**src/rtl/fetch_predict_unit_if.sv**
```systemverilog
// Fetch-unit bundle: ICache request/response, Issue queue head, branch
// resolution and redirect. master = fetch unit, slave = its environment.
interface fetch_predict_unit_if;
  logic        ic_req;
  logic [31:0] ic_pc;
  logic        ic_valid;
  logic [31:0] ic_ins;

  logic        is_valid;
  logic        is_ready;
  logic [31:0] is_ins;
  logic [31:0] is_pc;
  logic        is_pred_taken;
  logic [31:0] is_alt_pc;

  logic        br_upd;
  logic [31:0] br_pc;
  logic        br_taken;
  logic        flush;
  logic [31:0] flush_pc;

  modport master (
    output ic_req, ic_pc, is_valid, is_ins, is_pc, is_pred_taken, is_alt_pc,
    input  ic_valid, ic_ins, is_ready, br_upd, br_pc, br_taken, flush, flush_pc
  );

  modport slave (
    input  ic_req, ic_pc, is_valid, is_ins, is_pc, is_pred_taken, is_alt_pc,
    output ic_valid, ic_ins, is_ready, br_upd, br_pc, br_taken, flush, flush_pc
  );
endinterface

```
**src/rtl/fetch_predict_unit.sv**
```systemverilog
// Instruction fetch with a 2-bit-counter branch predictor and a fetched-
// instruction queue; one ICache request in flight at a time.
module fetch_predict_unit #(
  parameter int unsigned BHT_ENTRIES = 256,
  parameter int unsigned IQ_DEPTH    = 8,
  parameter logic [31:0] RESET_PC    = 32'h0
) (
  input  logic                 clk,
  input  logic                 rst,
  input  logic                 rdy,
  fetch_predict_unit_if.master bus
);
  localparam int unsigned BHT_IW = $clog2(BHT_ENTRIES);
  localparam int unsigned IQ_PW  = $clog2(IQ_DEPTH);
  localparam logic [IQ_PW:0]   IQ_FULL = (IQ_PW+1)'(IQ_DEPTH);
  localparam logic [IQ_PW:0]   CNT_ONE = (IQ_PW+1)'(1);
  localparam logic [IQ_PW-1:0] PTR_ONE = IQ_PW'(1);
  localparam logic [6:0] OP_BRANCH = 7'b1100011;
  localparam logic [6:0] OP_JAL    = 7'b1101111;
  localparam logic [6:0] OP_JALR   = 7'b1100111;

  typedef enum logic [1:0] {S_REQ, S_WAIT, S_DRAIN, S_HOLD} state_e;

  typedef struct packed {
    logic [31:0] ins;
    logic [31:0] pc;
    logic        pred;
    logic [31:0] alt;
  } iq_entry_t;

  state_e           state_q, state_d;
  logic [31:0]      pc_q, pc_d;
  logic [IQ_PW:0]   count_q, count_d;
  logic [IQ_PW-1:0] wr_ptr_q, wr_ptr_d, rd_ptr_q, rd_ptr_d;
  logic [1:0]       bht_q [BHT_ENTRIES];
  logic [1:0]       bht_d [BHT_ENTRIES];
  iq_entry_t        iq_q  [IQ_DEPTH];

  logic [6:0]        opcode;
  logic [31:0]       imm_b, imm_j, pc_plus4, next_pc;
  logic [BHT_IW-1:0] lookup_idx, upd_idx;
  logic              bht_pred, push, pop, is_valid;
  iq_entry_t         new_entry;
  logic              unused_br_pc_bits;

  assign opcode     = bus.ic_ins[6:0];
  assign imm_b      = {{20{bus.ic_ins[31]}}, bus.ic_ins[7], bus.ic_ins[30:25],
                       bus.ic_ins[11:8], 1'b0};
  assign imm_j      = {{12{bus.ic_ins[31]}}, bus.ic_ins[19:12], bus.ic_ins[20],
                       bus.ic_ins[30:21], 1'b0};
  assign pc_plus4   = pc_q + 32'd4;
  assign lookup_idx = pc_q[BHT_IW+1:2];
  assign upd_idx    = bus.br_pc[BHT_IW+1:2];
  // Reads the registered counter, so a same-cycle update is not yet visible.
  assign bht_pred   = bht_q[lookup_idx][1];
  assign is_valid   = (count_q != '0);
  assign unused_br_pc_bits = ^{bus.br_pc[31:BHT_IW+2], bus.br_pc[1:0]};

  // Prediction for the word returning from the ICache.
  always_comb begin
    // NOTE: every always_comb output gets a default first so no latch is inferred.
    new_entry = '{ins: bus.ic_ins, pc: pc_q, pred: 1'b0, alt: pc_plus4};
    next_pc   = pc_plus4;
    case (opcode)
      OP_BRANCH: begin
        new_entry.pred = bht_pred;
        next_pc        = bht_pred ? pc_q + imm_b : pc_plus4;
        new_entry.alt  = bht_pred ? pc_plus4 : pc_q + imm_b;
      end
      OP_JAL: begin
        new_entry.pred = 1'b1;
        next_pc        = pc_q + imm_j;
      end
      default: ;
    endcase
  end

  always_comb begin
    state_d  = state_q;
    pc_d     = pc_q;
    count_d  = count_q;
    wr_ptr_d = wr_ptr_q;
    rd_ptr_d = rd_ptr_q;
    bht_d    = bht_q;
    push     = 1'b0;
    pop      = 1'b0;
    if (rdy) begin
      // Training is independent of redirects and happens on flush cycles too.
      if (bus.br_upd) begin
        if (bus.br_taken && bht_q[upd_idx] != 2'b11)
          bht_d[upd_idx] = bht_q[upd_idx] + 2'd1;
        else if (!bus.br_taken && bht_q[upd_idx] != 2'b00)
          bht_d[upd_idx] = bht_q[upd_idx] - 2'd1;
      end
      if (bus.flush) begin
        count_d  = '0;
        wr_ptr_d = '0;
        rd_ptr_d = '0;
        pc_d     = bus.flush_pc;
        // A response still owed by the ICache must be swallowed before refetching.
        state_d  = ((state_q == S_WAIT || state_q == S_DRAIN) && !bus.ic_valid)
                   ? S_DRAIN : S_REQ;
      end else begin
        pop = is_valid && bus.is_ready;
        case (state_q)
          S_REQ:   if (count_q != IQ_FULL) state_d = S_WAIT;
          S_WAIT:  if (bus.ic_valid) begin
                     push    = 1'b1;
                     pc_d    = next_pc;
                     state_d = (opcode == OP_JALR) ? S_HOLD : S_REQ;
                   end
          S_DRAIN: if (bus.ic_valid) state_d = S_REQ;
          S_HOLD:  ;
        endcase
        if (push) wr_ptr_d = wr_ptr_q + PTR_ONE;
        if (pop)  rd_ptr_d = rd_ptr_q + PTR_ONE;
        case ({push, pop})
          2'b10:   count_d = count_q + CNT_ONE;
          2'b01:   count_d = count_q - CNT_ONE;
          default: ;
        endcase
      end
    end
  end

  always_ff @(posedge clk or negedge rst) begin
    if (!rst) begin
      state_q  <= S_REQ;
      pc_q     <= RESET_PC;
      count_q  <= '0;
      wr_ptr_q <= '0;
      rd_ptr_q <= '0;
      for (int i = 0; i < int'(BHT_ENTRIES); i++) bht_q[i] <= 2'b01;
    end else begin
      // NOTE: sequential state uses non-blocking assignments only.
      state_q  <= state_d;
      pc_q     <= pc_d;
      count_q  <= count_d;
      wr_ptr_q <= wr_ptr_d;
      rd_ptr_q <= rd_ptr_d;
      bht_q    <= bht_d;
    end
  end

  // NOTE: queue payload has no reset; count_q alone decides which slots are valid.
  always_ff @(posedge clk) begin
    if (push) iq_q[wr_ptr_q] <= new_entry;
  end

  assign bus.ic_req        = rst && rdy && !bus.flush && state_q == S_REQ &&
                             count_q != IQ_FULL;
  assign bus.ic_pc         = pc_q;
  assign bus.is_valid      = is_valid;
  assign bus.is_ins        = iq_q[rd_ptr_q].ins;
  assign bus.is_pc         = iq_q[rd_ptr_q].pc;
  assign bus.is_pred_taken = iq_q[rd_ptr_q].pred;
  assign bus.is_alt_pc     = iq_q[rd_ptr_q].alt;
endmodule

```
**src/flat_wrapper.sv**
```systemverilog
// flat-port wrapper written by rule: the top's interface ports become plain ports
module fetch_predict_unit_flat 
#(
  parameter int unsigned BHT_ENTRIES = 256,
  parameter int unsigned IQ_DEPTH    = 8,
  parameter logic [31:0] RESET_PC    = 32'h0
)
  (clk, rst, rdy, bus_ic_req, bus_ic_pc, bus_is_valid, bus_is_ins, bus_is_pc, bus_is_pred_taken, bus_is_alt_pc, bus_ic_valid, bus_ic_ins, bus_is_ready, bus_br_upd, bus_br_pc, bus_br_taken, bus_flush, bus_flush_pc);
  fetch_predict_unit_if bus_i ();
  input  logic clk;
  input  logic rst;
  input  logic rdy;
  output wire logic [$bits(bus_i.ic_req)-1:0] bus_ic_req;
  output wire logic [$bits(bus_i.ic_pc)-1:0] bus_ic_pc;
  output wire logic [$bits(bus_i.is_valid)-1:0] bus_is_valid;
  output wire logic [$bits(bus_i.is_ins)-1:0] bus_is_ins;
  output wire logic [$bits(bus_i.is_pc)-1:0] bus_is_pc;
  output wire logic [$bits(bus_i.is_pred_taken)-1:0] bus_is_pred_taken;
  output wire logic [$bits(bus_i.is_alt_pc)-1:0] bus_is_alt_pc;
  input wire logic [$bits(bus_i.ic_valid)-1:0] bus_ic_valid;
  input wire logic [$bits(bus_i.ic_ins)-1:0] bus_ic_ins;
  input wire logic [$bits(bus_i.is_ready)-1:0] bus_is_ready;
  input wire logic [$bits(bus_i.br_upd)-1:0] bus_br_upd;
  input wire logic [$bits(bus_i.br_pc)-1:0] bus_br_pc;
  input wire logic [$bits(bus_i.br_taken)-1:0] bus_br_taken;
  input wire logic [$bits(bus_i.flush)-1:0] bus_flush;
  input wire logic [$bits(bus_i.flush_pc)-1:0] bus_flush_pc;
  assign bus_ic_req = bus_i.ic_req;
  assign bus_ic_pc = bus_i.ic_pc;
  assign bus_is_valid = bus_i.is_valid;
  assign bus_is_ins = bus_i.is_ins;
  assign bus_is_pc = bus_i.is_pc;
  assign bus_is_pred_taken = bus_i.is_pred_taken;
  assign bus_is_alt_pc = bus_i.is_alt_pc;
  assign bus_i.ic_valid = bus_ic_valid;
  assign bus_i.ic_ins = bus_ic_ins;
  assign bus_i.is_ready = bus_is_ready;
  assign bus_i.br_upd = bus_br_upd;
  assign bus_i.br_pc = bus_br_pc;
  assign bus_i.br_taken = bus_br_taken;
  assign bus_i.flush = bus_flush;
  assign bus_i.flush_pc = bus_flush_pc;
  fetch_predict_unit #(.BHT_ENTRIES(BHT_ENTRIES), .IQ_DEPTH(IQ_DEPTH), .RESET_PC(RESET_PC)) u_core (.clk(clk), .rst(rst), .rdy(rdy), .bus(bus_i));
endmodule
```
**config.mk**
```make
export PLATFORM = ihp-sg13g2
export DESIGN_NAME = fetch_predict_unit_flat
export DESIGN_NICKNAME = d
export VERILOG_FILES = /design/src/rtl/fetch_predict_unit_if.sv /design/src/rtl/fetch_predict_unit.sv /design/src/flat_wrapper.sv
export SDC_FILE = /design/constraint.sdc
export NUM_CORES = 2
export LEC_CHECK = 0
export ABC_AREA = 0
export BUFFER_PORTS_ARGS = -buffer_cell sg13g2_buf_4
export CAP_MARGIN = 20
export CORE_MARGIN = 24
export CORE_UTILIZATION = 50
export DETAILED_ROUTE_END_ITERATION = 16
export GPL_TIMING_DRIVEN = 1
export PLACE_DENSITY = 0.68
export SLEW_MARGIN = 10
export SYNTH_ARGS = -nofsm -noshare
export SYNTH_HDL_FRONTEND = slang
export SYNTH_SLANG_ARGS = --single-unit
```
**constraint.sdc**
```tcl
create_clock -name clk -period 5.56 [get_ports clk]
set_input_delay 0.556 -clock clk [delete_from_list [all_inputs] [get_ports clk]]
set_output_delay 0.556 -clock clk [all_outputs]
set_load 0.05 [all_outputs]
```
==> flow_summary.toml <==
[timing]
setup_violations = 0
timing.final.hold_violations = 0
period_share = 0.779
timing.final.crit_period_ns = 4.33
timing.slew.headroom = 0.610
maxSlewViolCount = 0
max_fanout_violation_count = 1
grt_setup_unrepaired = "no"
tightestPinTransition_ns = 0.978
worst_hold_slack_ns = 0.280
fmax_mhz = 231
fin_ws_ns = 1.23
totalNegativeSetupSlack_ns = 0
final.setup_skew_ns = 0.0294

[routing]
drt_iter0_markers = 2705
drc_errors = 0
metal4_wirelength_um = 10000
ant_nets = 0
detailroute.via_count = 48631
metal3_wirelength_um = 119000
detail_route.wl_per_cell_um = 38.7
wl_metal2_um = 145000
avgViaCountPerCell = 6.85
final_wirelength_um = 275000
drt_pre_antenna_iters = 5

[run_status]
status = "complete, but fails checks"
violations = "max-fanout violations"

[place]
portBuffers = 210
dp.final_hpwl_um = 210000
dp_cells = 6879
postPlaceCellArea_um2 = 134000
post-place-ws_ns = 1.23
global_placer_s_final_weighted_congestion = 0.538

[grt]
vias_in_the_first_global_route = 49990
globalRoute.totalOverflow = 0
globalRouteTotalUtil = 0.113
grt_first_pass_wirelength_um = 400000
grt_start_max_net_pins = 17
antenna_violations_before_repair = 2

[synthesis]
post_synthesis_instance_area_um2 = 127000
yosys_register_bits = 1324
synth_cell_type_count = 38
syn_inst = 5866
synth_warnings = 1
syn-mean-instance-area_um2 = 21.7
yosysSeqAreaShare = 0.511

[layout]
nNetsFinal = 7200
most_used_cells_in_the_layout_excluding_fill_and_tap_cells = "sg13g2_dfrbpq_1, sg13g2_mux2_1, sg13g2_nand2_1"
final_core_util = 0.573
layout-drive-gt1-share = 0.0686
layout.cells.non_filler = 7102
layout.cells.most_common = "sg13g2_dfrbpq_1"
postLayoutCellArea_um2 = 144000
syn_to_final_growth_pct = 13.4

[die]
ioPinCount = 235
dieWidth_um = 552
coreArea_um2 = 251000
placementRows = 132
tapcell.inserted = 0
initial_utilization = 0.505
die-height_um = 552
die_area_um2 = 305000

[clock_network]
h-tree-depth = 5
clkTransAtPathRegs_ns = 0.02
cts_num_sinks = 1324
cts_inserted_buffers = 215
clock_tree.buffer_depth = 4
clock_tree.root_cell = "sg13g2_buf_16"
ctsResizeCount = 0
post_cts_setup_repair_bufs = 0
clkLatencyLatePin_ns = 0.44
cts_tree = "done"
ctsHoldBuffers = 0

[power_and_ir_drop]
p_per_area_nw_per_um2 = 229
total_power_mw = 32.9
leakagePower_nw = 7690
ir_worst_vdd_uv = 5080

[worst_setup_path]
required_ns = 5.88
cp_max_fo = 8
cp_cell_sequence = "buf_1, buf_1, mux4_1, o21ai_1, o21ai_1, nand4_1, nand3b_1, a21oi_1, buf_1, buf_1, buf_1, buf_1, buf_1, buf_1, nand3_1, mux2_1, nand2_1"
critical_path.max_stage_delay_ns = 0.46
critical_path_class = "flop to flop"
crit_arrival_ns = 4.65
start_kind = "flop"
worst-r2r-cell-count = 17
kind_of_capture_point_of_the_worst_setup_path = "flop"
r2r_setup_slack_ns = 1.23
crit_path_top_delay_cell = "sg13g2_buf_1"
crit_top_cell = "sg13g2_buf_1"

[min_path]
holdCritPathClass = "flop to flop"
number_of_cells_on_the_worst_hold_path = 2

[run]
cap_violations = 0
-- per-layer routing --
metal,share of wire,GRT usage,up-vias
Metal1,-,-,24022
Metal4,0.036,0.00230,48
Metal3,0.43,0.177,1249
Metal5,0.0030,0.000863,-
Metal2,0.53,0.281,23312
-- flip-flops by register name (all words and copies together) (netlist names) --
| signal | cells |
|---|---|
| u_core.iq_q | 768 |
| u_core.rd_ptr_q | 3 |
| u_core.state_q | 2 |
| u_core.bus.ic_pc | 32 |
| u_core.count_q | 4 |
| u_core.bht_q | 512 |
| u_core.wr_ptr_q | 3 |
-- critical path: cells and delay by family, from the launching register on --
family                 cells  cell delay (ns)
DFF                        1             0.44
muxes                      2             0.49
buffers and inverters      8             2.08
AOI/OAI and AO/OA          3             0.69
and+or+nand+nor            4             0.53
-- final timing paths --
path,to,from
max in group asynchronous,u_core.bus.ic_pc[12],rst
worst max-delay path,u_core.iq_q[7][28],u_core.bus.ic_pc[2]
worst min-delay path,u_core.iq_q[3][53],u_core.iq_q[3][53]
worst min register to register,u_core.iq_q[3][53],u_core.iq_q[3][53]
worst max register to register,u_core.iq_q[7][28],u_core.bus.ic_pc[2]
min in group asynchronous,u_core.bht_q[500],rst
-- cells by family (layout without fill, tap and decap cells) --
| logic type | count (synthesis) | in the layout | share of synthesized area |
|---|---|---|---|
| simple gates | 1500 | 1500 | 0.0969 |
| xor+xnor | 105 | 105 | 0.0120 |
| other cells | 1 | 769 | 0.0000571 |
| buf+inv | 756 | 1224 | 0.0572 |
| flops | 1324 | 1324 | 0.511 |
| compound gates | 780 | 780 | 0.0590 |
| mux | 1400 | 1400 | 0.264 |
-- layout make-up --
| class | count | area [µm²] |
|---|---|---|
| fill | 12415 | 107000 |
| sequential | 1324 | 64900 |
| multi-input combinational | 3785 | 54900 |
| clock buffer | 221 | 10000 |
| timing repair buffer | 956 | 8480 |
| tie | 768 | 5570 |
| inverter | 46 | 256 |
| clock inverter | 1 | 10.9 |
| antenna | 1 | 5.44 |
-- synthesized netlist by cell type --
library cell | n | area (µm²)
sg13g2_nand3b_1 | 25 | 318
sg13g2_dfrbpq_1 | 1324 | 64900
sg13g2_or3_1 | 5 | 63.5
sg13g2_a221oi_1 | 45 | 653
sg13g2_mux4_1 | 410 | 15600
sg13g2_xor2_1 | 24 | 348
sg13g2_tiehi | 1 | 7.26
sg13g2_nor4_2 | 2 | 43.5
sg13g2_a21oi_2 | 2 | 29.0
sg13g2_buf_2 | 176 | 1600
sg13g2_nor2b_1 | 29 | 263
sg13g2_xnor2_1 | 81 | 1180
sg13g2_buf_1 | 416 | 3020
sg13g2_a22oi_1 | 31 | 336
sg13g2_and3_1 | 23 | 292
sg13g2_nor2_2 | 3 | 32.7
sg13g2_and4_1 | 9 | 131
sg13g2_nor3_1 | 76 | 689
sg13g2_inv_2 | 3 | 21.8
sg13g2_a21o_1 | 30 | 381
sg13g2_nor3_2 | 1 | 16.3
sg13g2_or4_1 | 5 | 72.6
sg13g2_buf_4 | 60 | 871
sg13g2_nand3_1 | 84 | 762
sg13g2_nand2_1 | 771 | 5600
sg13g2_mux2_1 | 990 | 18000
sg13g2_nor4_1 | 29 | 316
sg13g2_or2_1 | 39 | 354
sg13g2_and2_1 | 66 | 599
sg13g2_nor2_1 | 207 | 1500
sg13g2_buf_16 | 7 | 318
sg13g2_nand4_1 | 28 | 305
sg13g2_a21oi_1 | 113 | 1030
sg13g2_nand2_2 | 34 | 370
sg13g2_buf_8 | 51 | 1200
sg13g2_nand2b_1 | 64 | 581
sg13g2_o21ai_1 | 559 | 5070
sg13g2_inv_1 | 43 | 234
-- where the power goes --
group          switching [mW]  total, mW  internal [mW]
logic                    4.70       8.95           4.25
registers               0.540       15.2           14.7
clock network            2.96       8.75           5.78
Power figures use the tool's default switching activity.
